`src/rtl/uart_tx_top.sv`:
```
// UART transmit engine: pops bytes from a first-word-fall-through TX FIFO
// and serialises start, 5-8 data bits LSB first, optional parity and
// 1/1.5/2 stop bits, timed by a 16x baud_pulse strobe.
module uart_tx_top #(
  parameter int TICKS_PER_BIT = 16
) (
  input  logic       clk,
  input  logic       rst,
  input  logic       baud_pulse,
  input  logic       stb,
  input  logic       sticky_parity,
  input  logic       eps,
  input  logic       pen,
  input  logic [1:0] wls,
  input  logic       set_break,
  input  logic       tx_fifo_empty,
  input  logic [7:0] din,
  output logic       pop,
  output logic       tx,
  output logic       sreg_empty
);

  // Longest state is two stop bits, so the tick counter must hold 2*T-1.
  localparam int TW = $clog2(2 * TICKS_PER_BIT);
  localparam logic [TW-1:0] L_BIT    = TW'(TICKS_PER_BIT - 1);
  localparam logic [TW-1:0] L_STOP15 = TW'(TICKS_PER_BIT * 3 / 2 - 1);
  localparam logic [TW-1:0] L_STOP2  = TW'(2 * TICKS_PER_BIT - 1);

  typedef enum logic [2:0] {S_IDLE, S_START, S_DATA, S_PARITY, S_STOP} state_t;

  state_t          r_state, w_state_nxt;
  logic [TW-1:0]   r_tick, w_tick_nxt;
  logic [2:0]      r_bit, w_bit_nxt;
  logic [7:0]      r_shift, w_shift_nxt;
  logic            r_tx, w_tx_nxt;
  logic [1:0]      r_wls;
  logic            r_pen, r_stb, r_par;
  logic            w_pop, w_done;
  logic [TW-1:0]   w_limit;
  logic [7:0]      w_mask;
  logic            w_xor, w_par;

  // Parity is resolved from the live LCR at pop time; only the bits that
  // will actually be sent contribute.
  always_comb begin
    w_mask = 8'hFF;
    case (wls)
      2'b00:   w_mask = 8'h1F;
      2'b01:   w_mask = 8'h3F;
      2'b10:   w_mask = 8'h7F;
      default: w_mask = 8'hFF;
    endcase
    w_xor = ^(din & w_mask);
    w_par = sticky_parity ? ~eps : (eps ? w_xor : ~w_xor);
  end

  // Per-state tick limit (minus one) and end-of-state strobe.
  always_comb begin
    w_limit = L_BIT;
    if (r_state == S_STOP && r_stb)
      w_limit = (r_wls == 2'b00) ? L_STOP15 : L_STOP2;
    w_done = baud_pulse && (r_tick == w_limit);
  end

  // Next-state, counters, shifter and next line value.
  always_comb begin
    w_state_nxt = r_state;
    w_tick_nxt  = r_tick;
    w_bit_nxt   = r_bit;
    w_shift_nxt = r_shift;
    w_pop       = 1'b0;
    if (r_state != S_IDLE && baud_pulse)
      w_tick_nxt = w_done ? '0 : r_tick + TW'(1);
    case (r_state)
      S_IDLE: begin
        if (!tx_fifo_empty) begin
          w_pop       = 1'b1;
          w_state_nxt = S_START;
          w_tick_nxt  = '0;
          w_bit_nxt   = '0;
          w_shift_nxt = din;
        end
      end
      S_START:  if (w_done) w_state_nxt = S_DATA;
      S_DATA: begin
        if (w_done) begin
          w_shift_nxt = r_shift >> 1;
          w_bit_nxt   = r_bit + 3'd1;
          if (r_bit == {1'b0, r_wls} + 3'd4)
            w_state_nxt = r_pen ? S_PARITY : S_STOP;
        end
      end
      S_PARITY: if (w_done) w_state_nxt = S_STOP;
      S_STOP:   if (w_done) w_state_nxt = S_IDLE;
      default:  w_state_nxt = S_IDLE;
    endcase
    // Line value is registered alongside the state it belongs to.
    case (w_state_nxt)
      S_START:  w_tx_nxt = 1'b0;
      S_DATA:   w_tx_nxt = w_shift_nxt[0];
      S_PARITY: w_tx_nxt = r_par;
      default:  w_tx_nxt = 1'b1;
    endcase
  end

  // State, counters and registered line value.
  always_ff @(posedge clk or negedge rst) begin
    if (!rst) begin
      r_state <= S_IDLE;
      r_tick  <= '0;
      r_bit   <= '0;
      r_shift <= '0;
      r_tx    <= 1'b1;
    end else begin
      r_state <= w_state_nxt;
      r_tick  <= w_tick_nxt;
      r_bit   <= w_bit_nxt;
      r_shift <= w_shift_nxt;
      r_tx    <= w_tx_nxt;
    end
  end

  // Frame-format snapshot so LCR writes mid-frame do not disturb it.
  always_ff @(posedge clk or negedge rst) begin
    if (!rst) begin
      r_wls <= 2'b00;
      r_pen <= 1'b0;
      r_stb <= 1'b0;
      r_par <= 1'b0;
    end else if (w_pop) begin
      r_wls <= wls;
      r_pen <= pen;
      r_stb <= stb;
      r_par <= w_par;
    end
  end

  // pop is gated by reset so a non-empty FIFO is never popped while held.
  assign pop        = w_pop & rst;
  assign tx         = r_tx & ~set_break;
  assign sreg_empty = (r_state == S_IDLE);

endmodule

```
`config.mk`:
```
export PLATFORM = ihp-sg13g2
export DESIGN_NAME = uart_tx_top
export DESIGN_NICKNAME = d
export VERILOG_FILES = /design/src/rtl/uart_tx_top.sv
export SDC_FILE = /design/constraint.sdc
export NUM_CORES = 1
export LEC_CHECK = 0
export BUFFER_PORTS_ARGS = -buffer_cell sg13g2_buf_2
export CORE_MARGIN = 30
export CORE_UTILIZATION = 50
export CTS_BUF_LIST = sg13g2_buf_8
export DETAILED_ROUTE_END_ITERATION = 12
export GPL_TIMING_DRIVEN = 1
export PLACE_DENSITY = 0.77
export RECOVER_POWER = 25
export SYNTH_ARGS = -nofsm -noshare
export SYNTH_HDL_FRONTEND = slang
export SYNTH_SLANG_ARGS = --single-unit
```
`constraint.sdc`:
```
create_clock -name clk -period 1.25 [get_ports clk]
set_clock_uncertainty 0.05 [all_clocks]
set_input_delay 0.25 -clock clk [delete_from_list [all_inputs] [get_ports clk]]
set_output_delay 0.25 -clock clk [all_outputs]
set_load 0.02 [all_outputs]
```
Yosys cells after proc, flatten, opt, wreduce, memory -nomap -nowiden
Index checks and enable logic that the tools add are counted.
{ "totals": {"ff_bits": 25, "output_inout_bits": 3, "word_cells": 68} }
{ "op_classes": {"addsub": 3, "eq_ne": 13, "muxes": 26, "bitwise_logic": 6, "n_reduce_logical": 10} }
{ "ops": {"columns": ["cell", "count"], "rows": [
  ["$mux W3", 9],
  ["$mux W5", 5],
  ["$pmux W8 S3", 1],
  ["$mux W8", 2],
  ["$pmux W8 S2", 1],
  ["$pmux W3 S5", 1],
  ["$eq A3 B2 Y1 const B", 4],
  ["$and A8 B8 Y8", 1],
  ["$reduce_xor A8 Y1", 1],
  ["$eq A3 B1 Y1 const B", 2],
  ["$pmux W3 S2", 1],
  ["$add A5 B1 Y5 const B", 1],
  ["$eq A5 B5 Y1", 1],
  ["$logic_not A2 Y1", 2],
  ["$mux W1", 4],
  ["$mux W4", 1],
  ["$ne A2 B2 Y1 const B", 2],
  ["$add A2 B3 Y3 const B", 1],
  ["$add A3 B1 Y3 const B", 1],
  ["$eq A3 B3 Y1", 1],
  ["$eq A3 B3 Y1 const B", 1],
  ["$logic_and A1 B1 Y1", 3],
  ["$logic_not A3 Y1", 1],
  ["$not A1 Y1", 3],
  ["other kinds (7)", 8]
]} }

Depth between registers and ports, before layout
Gate-level depths: netlist of run 1.
{ "logic_depth": {"depth_word": 9, "depth_mapped": 8, "ltp_nobuf": 7} }

Worst setup path before layout of run 1
Ideal clock, no wire load.
{ "synth_timing": {"kind": "reg2reg", "start": "register r_state[0]", "end": "register r_tx", "setup_time_ns": 0.122, "t_arrival_ns": 1.128, "slack_ns": -0.050, "path_stages_with_launch": 9, "path_buffers": 1, "path_cell_list": "dfrbpq_1 > nor2_2 > and4_1 > a22oi_1 > nor3_2 > buf_8 > nand3_1 > o21ai_1 > mux2_1"} }
{ "synth_between": {"elab_chain_len": 9, "elab_cells_between_ends": 22} }
{ "synth_lines": {"columns": ["item", "line_no", "source"], "rows": [
  ["from (decl)", "31", "state_t r_state, w_state_nxt;"],
  ["from (signal assigned)", "115", "r_state <= w_state_nxt;"],
  ["$eq A3 B3 Y1", "60, 74", null],
  ["$logic_and A1 B1 Y1", "60", "if (r_state == S_STOP && r_stb)"],
  ["$mux W5", "60", null],
  ["$eq A5 B5 Y1", "62", "w_done = baud_pulse && (r_tick == w_limit);"],
  ["$logic_and A1 B1 Y1", "62", null],
  ["$mux W3 (on tied branches)", null, null],
  ["$pmux W3 S5 (*)", "74", "case (r_state)"],
  ["named net w_state_nxt[0]", "31", null],
  ["$eq A3 B2 Y1 / $eq A3 B1 Y1 (equally long branches)", "98", "case (w_state_nxt)"],
  ["$pmux W1 S3 (*)", "98", null],
  ["to (signal assigned)", "119", "r_tx <= w_tx_nxt;"],
  ["to (decl)", "35", "logic r_tx, w_tx_nxt;"]
]} }
The timed path passes the listed nets; every way through them passes the cells marked *. The select of a mux whose other input is x is not followed.
A chain may end at the register's enable or synchronous reset.

Worst setup path after layout of run 1
{ "layout_timing": {"start": "register r_state[1]", "end": "register r_tx"} }
Same word-level chain as after synthesis.

==> results of run 1 <==
-- sequential cells by signal, indices dropped and copies added, names as in the netlist --
name,flops
r_tx,1
r_wls,2
r_state,3
r_tick,5
r_stb,1
r_bit,3
r_par,1
r_pen,1
r_shift,8
-- cell usage in the layout (no fill, tap or decap) --
cell and n:
buf_1 27, buf_2 25, dfrbpq_1 24, o21ai_1 15, nand2_1 13, nand2_2 10, nor2_1 9, xnor2_1 9
buf_8 9, inv_1 8, a22oi_1 8, mux2_1 7, a21oi_1 5, nor3_1 5, nand3_1 4, xor2_1 4
nand3b_1 3, and2_1 3, nor2_2 2, nand2b_1 2, nor3_2 2, or3_1 1, nor2b_1 1, nand4_1 1
and4_1 1, nor4_2 1, a21oi_2 1, or2_1 1, or2_2 1, nor2b_2 1, and3_1 1, a21o_1 1
dfrbpq_2 1
-- worst register-to-register path: stages (launching register included) --
cell      delay (ps)
dfrbpq_2         190
nor2_2            80
nand3_1          150
a22oi_1          180
buf_1            120
o21ai_1           70
a21oi_2           90
and3_1           130
mux2_1            90
-- area by class of cell --
type | instances | area share, %
clock buffer | 5 | 3.78
clock inverter | 3 | 0.524
inverter | 5 | 0.873
multi-input combinational | 112 | 38.9
sequential | 25 | 39.3
timing repair buffer | 56 | 16.6
-- worst paths after layout --
path                                           start                      to  cells after the start
worst max-delay path            r_state[1]$_DFF_PN0_          r_tx$_DFF_PN1_                      8
worst min-delay path                          din[7]  r_shift[7]$_DFFE_PN0P_                      3
worst max register to register  r_state[1]$_DFF_PN0_          r_tx$_DFF_PN1_                      8
worst min register to register   r_tick[2]$_DFF_PN0_     r_tick[2]$_DFF_PN0_                      2
max in group asynchronous                        rst       r_stb$_DFFE_PN0P_                      2
min in group asynchronous                        rst  r_shift[7]$_DFFE_PN0P_                      1
-- through the flow --
stage | cell area [µm²] | utilization [%] | hold slack (ps) | TNS [ps]
2_1_floorplan | 2450 | - | 212 | -26.8
3_3_place_gp | 2850 | 60.2 | 226 | -168
3_5_place_dp | 2850 | 60.2 | 230 | -442
4_1_cts | 3040 | 64.2 | 222 | -30.1
5_1_grt | 3120 | 65.9 | 236 | -1060
6_report | 3120 | 65.9 | 230 | -18.5
-- report_power, final --
part / total (mW) / switching [mW] / internal (mW)
Combinational: 0.773 / 0.384 / 0.389
Clock: 0.506 / 0.203 / 0.303
Sequential: 1.62 / 0.125 / 1.50
-- cells by family after synthesis --
kind of cell,Yosys count
DFF,25
muxes,7
AOI/OAI and AO/OA,30
buffers and inverters,9
xor gates and xnor gates,13
and+or+nand+nor,62
-- metal layers --
| layer | part of all wire, % | global-route usage, % | up-vias |
|---|---|---|---|
| Metal1 | - | - | 644 |
| Metal2 | 55 | 9.87 | 530 |
| Metal3 | 44 | 6.16 | 22 |
| Metal4 | 1.8 | 0 | 0 |
| Metal5 | 0 | 0 | - |
-- what timing repair did --
action                                  in CTS  in global routing
resized for setup                            8                 12
pin swaps                                    9                  4
endpoints found under the setup margin       9                 12
setup buffers                                3                  2
==> results.tsv, run 1 <==
stage	metric	value	unit
drt	drcViolationCount	0	
floorplanning	dieArea	16900	µm²
status	violations	negative setup slack	
drt	initialDrtViolationCount	59	
timing	finalSetupViolations	2	
floorplanning	die_h	130	µm
critical_path	cp-start-kind	flop	
clock_network	clkLatencyLatePin	150	ps
timing	setup_slack	-9.44	ps
synthesis	synth_area_leader_cell	dfrbpq_1	
synthesis	ys.flop_type	dfrbpq_1	
floorplanning	io_pins	22	
grt	grt-ovfl-total	0	
drt	route.metal4.wl	88	µm
synthesis	synth_compound_area_share	11.8	%
drt	wl_metal3	2080	µm
drt	drt_pass1_iterations	4	
synthesis	synthMuxAreaShare	5.18	%
pwr	finalPower	2.90	mW
synthesis	syn_inst	146	
timing	period_share	101	%
critical_path	arrival	1240	ps
critical_path	crit_slowest_cell	dfrbpq_2	
critical_path	crit_family	simple AND/OR/NAND/NOR gates	
status	status	finished, violations left	
synthesis	syn_area_per_cell	16.8	µm²
grt	grt_use_total	3.90	%
drt	ant_nets	0	
grt	grt_pass1_wl	7570	µm
critical_path	crit_buf_inv	1	
placement	gp_congestion	0.524	
grt	grt_max_degree	9	
layout	antennaDiodeCount	0	
clock_network	clock_path_buffers	2	
timing	slew_headroom	90.8	%
critical_path	crit_path_end_kind	flop	
critical_path	critical_path_class	flop to flop	
synthesis	ys_seq_area_share	50.0	%
pwr	vdd_ir_drop_max	13800	µV
layout	drive_gt1_share	25.7	%
synthesis	synth_comb_area_leader	simple AND/OR/NAND/NOR gates	
synthesis	syn-cell-area	2450	µm²
floorplanning	die_x	130	µm
job	max_cap_violations	0	
drt	vias	1196	
placement	place_ws	-76.9	ps
layout	fin_nets	224	
placement	hpwlAfterDp	3790	µm
clock_network	cts_sinks	25	
clock_network	numCtsBuffers	5	
timing	period_needed	1260	ps
clock_network	cts.clk_slew.worst_paths	30	ps
drt	routed_wl	4770	µm
worst_hold_path	worstHoldPathType	input pin to flop	
layout	final-seq-area	1230	µm²
synthesis	netlist_top_cells_count	dfrbpq_1 (25), nand2_1 (22), o21ai_1 (15)	
critical_path	critPathMaxFanout	3	
critical_path	r2r_slack	-9	ps
synthesis	post-synth-top-count-cell	dfrbpq_1	
critical_path	crit_chain	nor2_2 -> nand3_1 -> a22oi_1 -> buf_1 -> o21ai_1 -> a21oi_2 -> and3_1 -> mux2_1	
synthesis	yosysTopAreaCellShare	50.0	%
placement	io_buffer_count	21	
floorplanning	rows	18	
synthesis	synth-seq-cells	25	
layout	multi_input_comb_area	1210	µm²
timing	fmax	794	MHz
drt	wire_per_inst	23.1	µm
floorplanning	core-area	4740	µm²
pwr	powerDensity	930	nW/µm²
clock_network	postCtsHoldBufs	0	
timing	slew_violations	0	
synthesis	syn_nets	165	
clock_network	cts_tree	done	
grt	first_global_vias	1194	
layout	fillers	246	
synthesis	yosys.area_share.simple	22.4	%
placement	dp.cells	193	
floorplanning	floorplan.initialDensity	51.8	%
drt	viasPerCell	5.81	
timing	rsz0062_at_grt	yes	
clock_network	clk_root_buffer_cell	buf_8	
layout	area_growth	27.2	%
pwr	p_leak	119	nW
synthesis	ys_types	29	
synthesis	synth_area_leaders	dfrbpq_1 (50%), nand2_1 (6.5%), o21ai_1 (5.6%), xnor2_1 (5.3%), mux2_1 (5.2%)	
drt	wl_metal2	2600	µm
clock_network	htreeDepth	2	
synthesis	synth-xor-area-share	7.70	%
timing	hold_viol_final	0	
critical_path	max_stage_delay	190	ps
grt	antenna_found_initial	0	
synthesis	yosysWarnings	1	
timing	drv_fanout	0	
floorplanning	tap_cells	0	
critical_path	required	1230	ps
layout	final_cells	206	
timing	worstMarginPinSlew	231	ps
(Power assumes the default switching activity.)
==> inputs of run 2 (changes only) <==
ABC_AREA = 1   (was unset)
PLACE_DENSITY = 0.76   (was 0.77)
==> run 2 against run 1 <==
Effect of this change:
- combinational power fell by 8.0%
- via count rose by 9.9%
- the run still ends with negative setup slack unresolved
- critical endpoint is now r_bit[1]$_DFFE_PN0P_
- sequential power is 8% higher
==> results.tsv, run 2 <==
stage	metric	value	unit	change
status	status	finished, violations left		
status	violations	negative setup slack		
synthesis	synth_area_leaders	dfrbpq_1 (48%), nand2_1 (11%), inv_1 (6.4%), nor2_1 (5.4%), nand3_1 (5.0%)		
timing	fmax	768	MHz	-3.3%
placement	hpwlAfterDp	3720	µm	-1.9%
critical_path	arrival	1280	ps	+40 ps
critical_path	cp_common_cell	nand2_1		
floorplanning	io_pins	22		unchanged
placement	io_buffer_count	21		unchanged
timing	worstMarginPinSlew	221	ps	-9.85 ps
drt	routed_wl	4890	µm	+2.5%
synthesis	syn_inst	187		+28%
critical_path	crit_buf_inv	1		unchanged
timing	slew_violations	0		unchanged
synthesis	netlist_top_cells_count	nand2_1 (39), inv_1 (30), dfrbpq_1 (25)		
drt	route.metal4.wl	130	µm	+48%
job	max_cap_violations	0		unchanged
timing	setup_slack	-51.9	ps	-42.4 ps
clock_network	clock_path_buffers	2		unchanged
synthesis	post-synth-top-count-cell	nand2_1		
synthesis	ys_seq_area_share	47.9	%	-2.1 points
layout	area_growth	21.6	%	
synthesis	synth_area_leader_cell	dfrbpq_1		
synthesis	synth-seq-cells	25		unchanged
drt	wl_metal2	2790	µm	+7.3%
synthesis	yosysTopAreaCellShare	47.9	%	-2.1 points
pwr	powerDensity	954	nW/µm²	+2.6%
grt	antenna_found_initial	0		unchanged
placement	placed_area	2870	µm²	+0.83%
critical_path	critical_path_class	flop to flop		
critical_path	cp-start-kind	flop		
drt	wire_per_inst	20.8	µm	-10%
layout	reg.largest.list	r_shift: 8 flops, r_tick: 5 flops		
worst_hold_path	worstHoldPathType	input pin to flop		
floorplanning	die_h	132	µm	+1.2%
synthesis	syn-cell-area	2560	µm²	+4.4%
timing	drv_fanout	0		unchanged
drt	drcViolationCount	0		unchanged
critical_path	r2r_slack	-50	ps	-40 ps
timing	rsz0062_at_grt	yes		
drt	drt_pass1_iterations	4		unchanged
layout	largest-register	r_shift		
grt	grt-ovfl-total	0		unchanged
floorplanning	rows	18		unchanged
placement	gp_congestion	0.499		-4.8%
clock_network	clkLatencyLatePin	140	ps	about the same
floorplanning	die_x	132	µm	+1.2%
timing	hold_viol_final	0		unchanged
clock_network	htreeDepth	2		unchanged
clock_network	cts.clk_slew.worst_paths	30	ps	about the same
floorplanning	floorplan.initialDensity	52.9	%	+1.2 points
critical_path	required	1230	ps	about the same
drt	wl_metal3	1960	µm	-5.4%
synthesis	yosysWarnings	1		unchanged
grt	grt_max_degree	9		unchanged
critical_path	crit_family	simple AND/OR/NAND/NOR gates		
layout	final_common_cell	nand2_1		
clock_network	postCtsHoldBufs	0		unchanged
timing	period_needed	1300	ps	+42.4 ps
timing	slew_headroom	91.2	%	+0.39 points
critical_path	crit_slowest_cell	dfrbpq_2		
synthesis	syn_nets	206		+25%
floorplanning	tap_cells	0		unchanged
timing	period_share	104	%	+3.4 points
floorplanning	dieArea	17300	µm²	+2.3%
clock_network	clk_root_buffer_cell	buf_8		
synthesis	ys.flop_type	dfrbpq_1		
grt	first_global_vias	1304		+9.2%
drt	initialDrtViolationCount	78		+32%
grt	grt_pass1_wl	7700	µm	+1.7%
timing	fin_tns_setup	-124	ps	-106 ps
drt	vias	1315		+9.9%
layout	fin_nets	253		+13%
layout	layout_common_cells	nand2_1 (33), inv_1 (32), buf_2 (22), dfrbpq_1 (22)		
pwr	p_leak	125	nW	+4.8%
critical_path	max_stage_delay	210	ps	+20 ps
clock_network	cts_tree	done		
layout	largest_reg_flops	8		unchanged
critical_path	crit_chain	inv_4 -> nor3_2 -> nand3_1 -> nand2_1 -> nand2_1 -> nor2_2 -> nand2_2 -> nand2_2 -> nand3_1 -> nand2_1 -> nor2_1		
synthesis	syn_area_per_cell	13.7	µm²	-19%
placement	place_ws	-63.2	ps	+13.7 ps
drt	ant_nets	0		unchanged
pwr	vdd_ir_drop_max	10200	µV	-26%
timing	finalSetupViolations	4		+2
drt	viasPerCell	5.60		-3.6%
layout	fin_area	3110	µm²	-0.29%
synthesis	ys_types	22		-24%
layout	fin_util	64.3	%	-1.5 points
layout	drive_gt1_share	22.1	%	-3.6 points
critical_path	crit_path_end_kind	flop		
grt	grt_use_total	3.86	%	-0.038 points
layout	antennaDiodeCount	0		unchanged
clock_network	cts_sinks	25		unchanged
critical_path	critPathMaxFanout	4		+1
clock_network	numCtsBuffers	5		unchanged
layout	fillers	255		+3.7%
floorplanning	core-area	4830	µm²	+2.1%
run 2: cell types whose count changed in the layout (fill, tap and decap cells not counted), sizes merged, moves of 3 or more:
| cell | delta |
|---|---|
| buf | -14 |
| nor2b | +4 |
| nand3 | +10 |
| nand3b | -3 |
| inv | +26 |
| a21oi | +3 |
| xor2 | -4 |
| mux2 | -5 |
| xnor2 | -5 |
| o21ai | -4 |
| and2 | -3 |
| nand2 | +20 |
| nor2 | +10 |
run 2: cell families after synthesis:
kind of cell    Yosys count  synth area share [%]
simple gates             97                  31.4
buf+inv                  33                  7.38
compound gates           26                  9.64
flops                    25                  47.9
xor+xnor                  4                  2.27
mux                       2                  1.42
run 2: worst min-delay path: stages:
cell	delay [ps]
buf_2	60
nand2_1	40
o21ai_1	40
run 2: final timing paths:
check / startpoint / end / cells past startpoint
worst max-delay path: r_state[2]$_DFF_PN0_ / r_bit[1]$_DFFE_PN0P_ / 11
worst min-delay path: pen / r_pen$_DFFE_PN0P_ / 3
worst max register to register: r_state[2]$_DFF_PN0_ / r_bit[1]$_DFFE_PN0P_ / 11
worst min register to register: r_shift[7]$_DFFE_PN0P_ / r_shift[7]$_DFFE_PN0P_ / 2
max in group asynchronous: rst / r_pen$_DFFE_PN0P_ / 3
min in group asynchronous: rst / r_shift[3]$_DFFE_PN0P_ / 1
run 2: final cells by class:
class / instances / area (µm²) / share of cell area (%)
Multi-Input combinational cell: 129 / 1190 / 38.3
Timing Repair Buffer: 42 / 377 / 12.1
Sequential cell: 25 / 1230 / 39.6
Clock buffer: 5 / 118 / 3.79
Inverter: 31 / 176 / 5.66
Clock inverter: 3 / 16.3 / 0.525
run 2: per-stage QoR:
step	std cells	hold slack (ps)	power [mW]
floorplan	187	222	2.19
global placement	219	238	2.36
detailed placement	219	242	2.41
CTS	227	224	2.93
global route	235	236	3.13
finish	235	228	2.97
run 2: what timing repair did:
item                                    CTS  global route
setup buffers                             0             8
pin swaps                                 0             6
resized for setup                         3            11
endpoints found under the setup margin    1            14
run 2: where the power goes:
part | switching (mW) | internal, mW
registers | 0.169 | 1.58
clock network | 0.205 | 0.303
logic | 0.384 | 0.327
total | 0.757 | 2.21
run 2: per-layer routing:
metal   share of wire (%)  vias to the layer above  GRT usage, %
Metal3                 40                       28          5.95
Metal5                  0                        -             0
Metal4                2.7                        0         0.104
Metal2                 57                      574          9.84
Metal1                  -                      713             -
==> inputs of run 3 (changes only) <==
==> constraint.sdc (replaced) <==
create_clock -name clk -period 1.25 [get_ports clk]
set_clock_uncertainty 0.05 [all_clocks]
set_input_delay 0.125 -clock clk [delete_from_list [all_inputs] [get_ports clk]]
set_output_delay 0.125 -clock clk [all_outputs]
set_load 0.02 [all_outputs]
==> run 3 against run 2 <==
Effect of this change:
- largest power group unchanged
- sequential share of layout area down 0.36 points
- non-clock buffer count up 7
- core utilization up 0.79 points
- clock power about the same
- the run now ends clean
==> results.tsv, run 3 (synthesis results as in run 2) <==
stage	metric	value	unit	change
layout	drive_gt1_share	21.5	%	-0.64 points
timing	setup_slack	43.0	ps	+94.9 ps
grt	antenna_found_initial	0		unchanged
grt	grt_pass1_wl	7880	µm	+2.4%
critical_path	critical_path_class	flop to flop		
floorplanning	io_pins	22		unchanged
layout	largest-register	r_shift		
layout	fin_nets	260		+2.8%
timing	period_share	96.6	%	-7.6 points
layout	final-seq-area	1230	µm²	+0.30%
drt	initialDrtViolationCount	50		-36%
floorplanning	die_x	132	µm	unchanged
timing	finalSetupViolations	0		-4
layout	reg.largest.list	r_shift: 8 flops, r_tick: 5 flops		
drt	drcViolationCount	0		unchanged
drt	wire_per_inst	20.8	µm	+0.11%
timing	worstMarginPinSlew	212	ps	-8.63 ps
drt	wl_metal2	2870	µm	+2.8%
floorplanning	dieArea	17300	µm²	unchanged
pwr	switchingPower	0.765	mW	+0.96%
clock_network	numCtsBuffers	5		unchanged
critical_path	timing.rr.start	r_state[2]$_DFF_PN0_		
clock_network	clk_root_buffer_cell	buf_8		
drt	viasPerCell	5.51		-1.5%
drt	wl_metal3	2030	µm	+3.3%
timing	period_needed	1210	ps	-94.9 ps
timing	hold_viol_final	0		unchanged
drt	routed_wl	5040	µm	+3.1%
critical_path	critPathMaxFanout	4		unchanged
floorplanning	core-area	4830	µm²	unchanged
pwr	p_leak	121	nW	-3.3%
clock_network	clock_path_buffers	2		unchanged
critical_path	r2r_slack	40	ps	+90 ps
layout	largest_reg_flops	8		unchanged
pwr	p_comb_share	24.0	%	about the same
timing	slew_violations	0		unchanged
critical_path	required	1230	ps	about the same
timing	slew_headroom	91.5	%	+0.34 points
drt	drt_pass1_iterations	4		unchanged
critical_path	startpoint	r_state[2]$_DFF_PN0_		
layout	final_common_cell	nand2_1		
pwr	p_int	2.22	mW	+0.34%
timing	fmax	828	MHz	+7.9%
placement	io_buffer_count	21		unchanged
critical_path	crit_chain	inv_4 -> nor3_2 -> nand3_1 -> nand2_1 -> nand2_1 -> nor2_2 -> buf_2 -> nand2_1 -> nand2_1 -> nor2b_1 -> nor2_1 -> nand2_1 -> nand2_1		
drt	vias	1334		+1.4%
critical_path	arrival	1180	ps	-100 ps
floorplanning	tap_cells	0		unchanged
drt	route.metal4.wl	137	µm	+5.4%
critical_path	max_stage_delay	210	ps	about the same
job	max_cap_violations	0		unchanged
critical_path	cp-start-kind	flop		
grt	grt-ovfl-total	0		unchanged
clock_network	clkLatencyLatePin	140	ps	about the same
clock_network	cts_tree	done		
worst_hold_path	whs_path_depth	3		unchanged
layout	antennaDiodeCount	0		unchanged
floorplanning	rows	18		unchanged
grt	grt_use_total	3.97	%	+0.10 points
layout	multi_input_comb_area	1170	µm²	-1.7%
pwr	netSwitchingFraction	25.6	%	+0.12 points
critical_path	crit_end	r_tx$_DFF_PN1_		
pwr	powerDensity	947	nW/µm²	-0.72%
pwr	vdd_ir_drop_max	11800	µV	+16%
timing	holdWs	110	ps	-118 ps
clock_network	cts.clk_slew.worst_paths	30	ps	about the same
worst_hold_path	worstHoldPathType	input pin to flop		
timing	drv_fanout	0		unchanged
timing	rsz0062_at_grt	yes		
layout	fillers	261		+2.4%
floorplanning	floorplan.initialDensity	52.9	%	unchanged
floorplanning	die_h	132	µm	unchanged
grt	first_global_vias	1308		+0.31%
critical_path	cp_common_cell	nand2_1		
timing	fin_tns_setup	0	ps	+124 ps
critical_path	crit_path_end_kind	flop		
critical_path	reg2reg_depth	13		+2
drt	ant_nets	0		unchanged
grt	grt_max_degree	9		unchanged
pwr	p_seq_share	59.1	%	about the same
clock_network	cts_sinks	25		unchanged
clock_network	htreeDepth	2		unchanged
layout	layout_common_cells	nand2_1 (37), inv_1 (33), buf_2 (25)		
pwr	p_clk_share	17.0	%	about the same
placement	hpwlAfterDp	3950	µm	+6.3%
layout	area_growth	23.0	%	
critical_path	crit_slowest_cell	dfrbpq_2		
placement	gp_congestion	0.499		about the same
placement	place_ws	-68.2	ps	-4.99 ps
critical_path	r2r-end	r_tx$_DFF_PN1_		
status	status	finished clean		
==> run 3: cell count changes in the layout (fill, tap and decap cells not counted), moves of 2 or more <==
cell / delta
dfrbpq_2: +2
buf_2: +3
nand2_2: -4
buf_1: +4
dfrbpq_1: -2
nand2_1: +4
==> run 3: final cells by class <==
| type | count | area share [%] |
|---|---|---|
| clock buffers | 5 | 3.75 |
| flip-flops and latches | 25 | 39.2 |
| repair buffers | 49 | 13.8 |
| inverters | 31 | 5.53 |
| multi-input cells | 129 | 37.2 |
| clock inverters | 3 | 0.519 |
==> run 3: worst max-delay path, delay by kind of cell, from the launching register on <==
family	cells	cell delay, ps
flops	1	210
buf+inv	2	130
simple gates	11	700
==> run 3: metal layers <==
metal	vias to the layer above	share of wire, %	GRT usage (%)
Metal5	-	0	0
Metal4	0	2.7	0
Metal3	29	40	5.93
Metal1	730	-	-
Metal2	575	57	10.4
==> run 3: how the worst min path moves through the flow <==
stage                     slack (ps)                     end                    from
after floorplan                  170    r_bit[0]$_DFFE_PN0P_                     rst
after global placement           240  r_shift[3]$_DFFE_PN0P_  r_shift[3]$_DFFE_PN0P_
after detailed placement         240  r_shift[4]$_DFFE_PN0P_  r_shift[4]$_DFFE_PN0P_
after CTS                        100       r_pen$_DFFE_PN0P_                     pen
after global routing             110       r_pen$_DFFE_PN0P_                     pen
final                            110       r_pen$_DFFE_PN0P_                     pen
==> run 3: what timing repair did <==
action                     in CTS  in global routing
pin swaps                       2                  6
setup buffers                   4                 11
hold buffers                    0                  0
resized for setup               2                 10
setup endpoints to repair       4                 14
cloned                          0                  0
==> run 3: through the flow <==
step           utilization [%]  power [mW]  instance area (µm²)  std cells
2_1_floorplan                -        2.19                 2560        187
3_3_place_gp              59.3        2.36                 2860        219
3_5_place_dp              59.3        2.42                 2860        219
4_1_cts                   62.8        2.93                 3040        231
5_1_grt                   65.1        3.13                 3150        242
6_report                  65.1        2.98                 3150        242
==> run 3: power groups by stage <==
stage | clock network, mW | registers (mW) | logic (mW)
floorplan | 0 | 1.70 | 0.488
global placement | 0 | 1.74 | 0.625
detailed placement | 0 | 1.76 | 0.660
CTS | 0.511 | 1.75 | 0.671
global route | 0.542 | 1.79 | 0.802
finish | 0.506 | 1.76 | 0.714
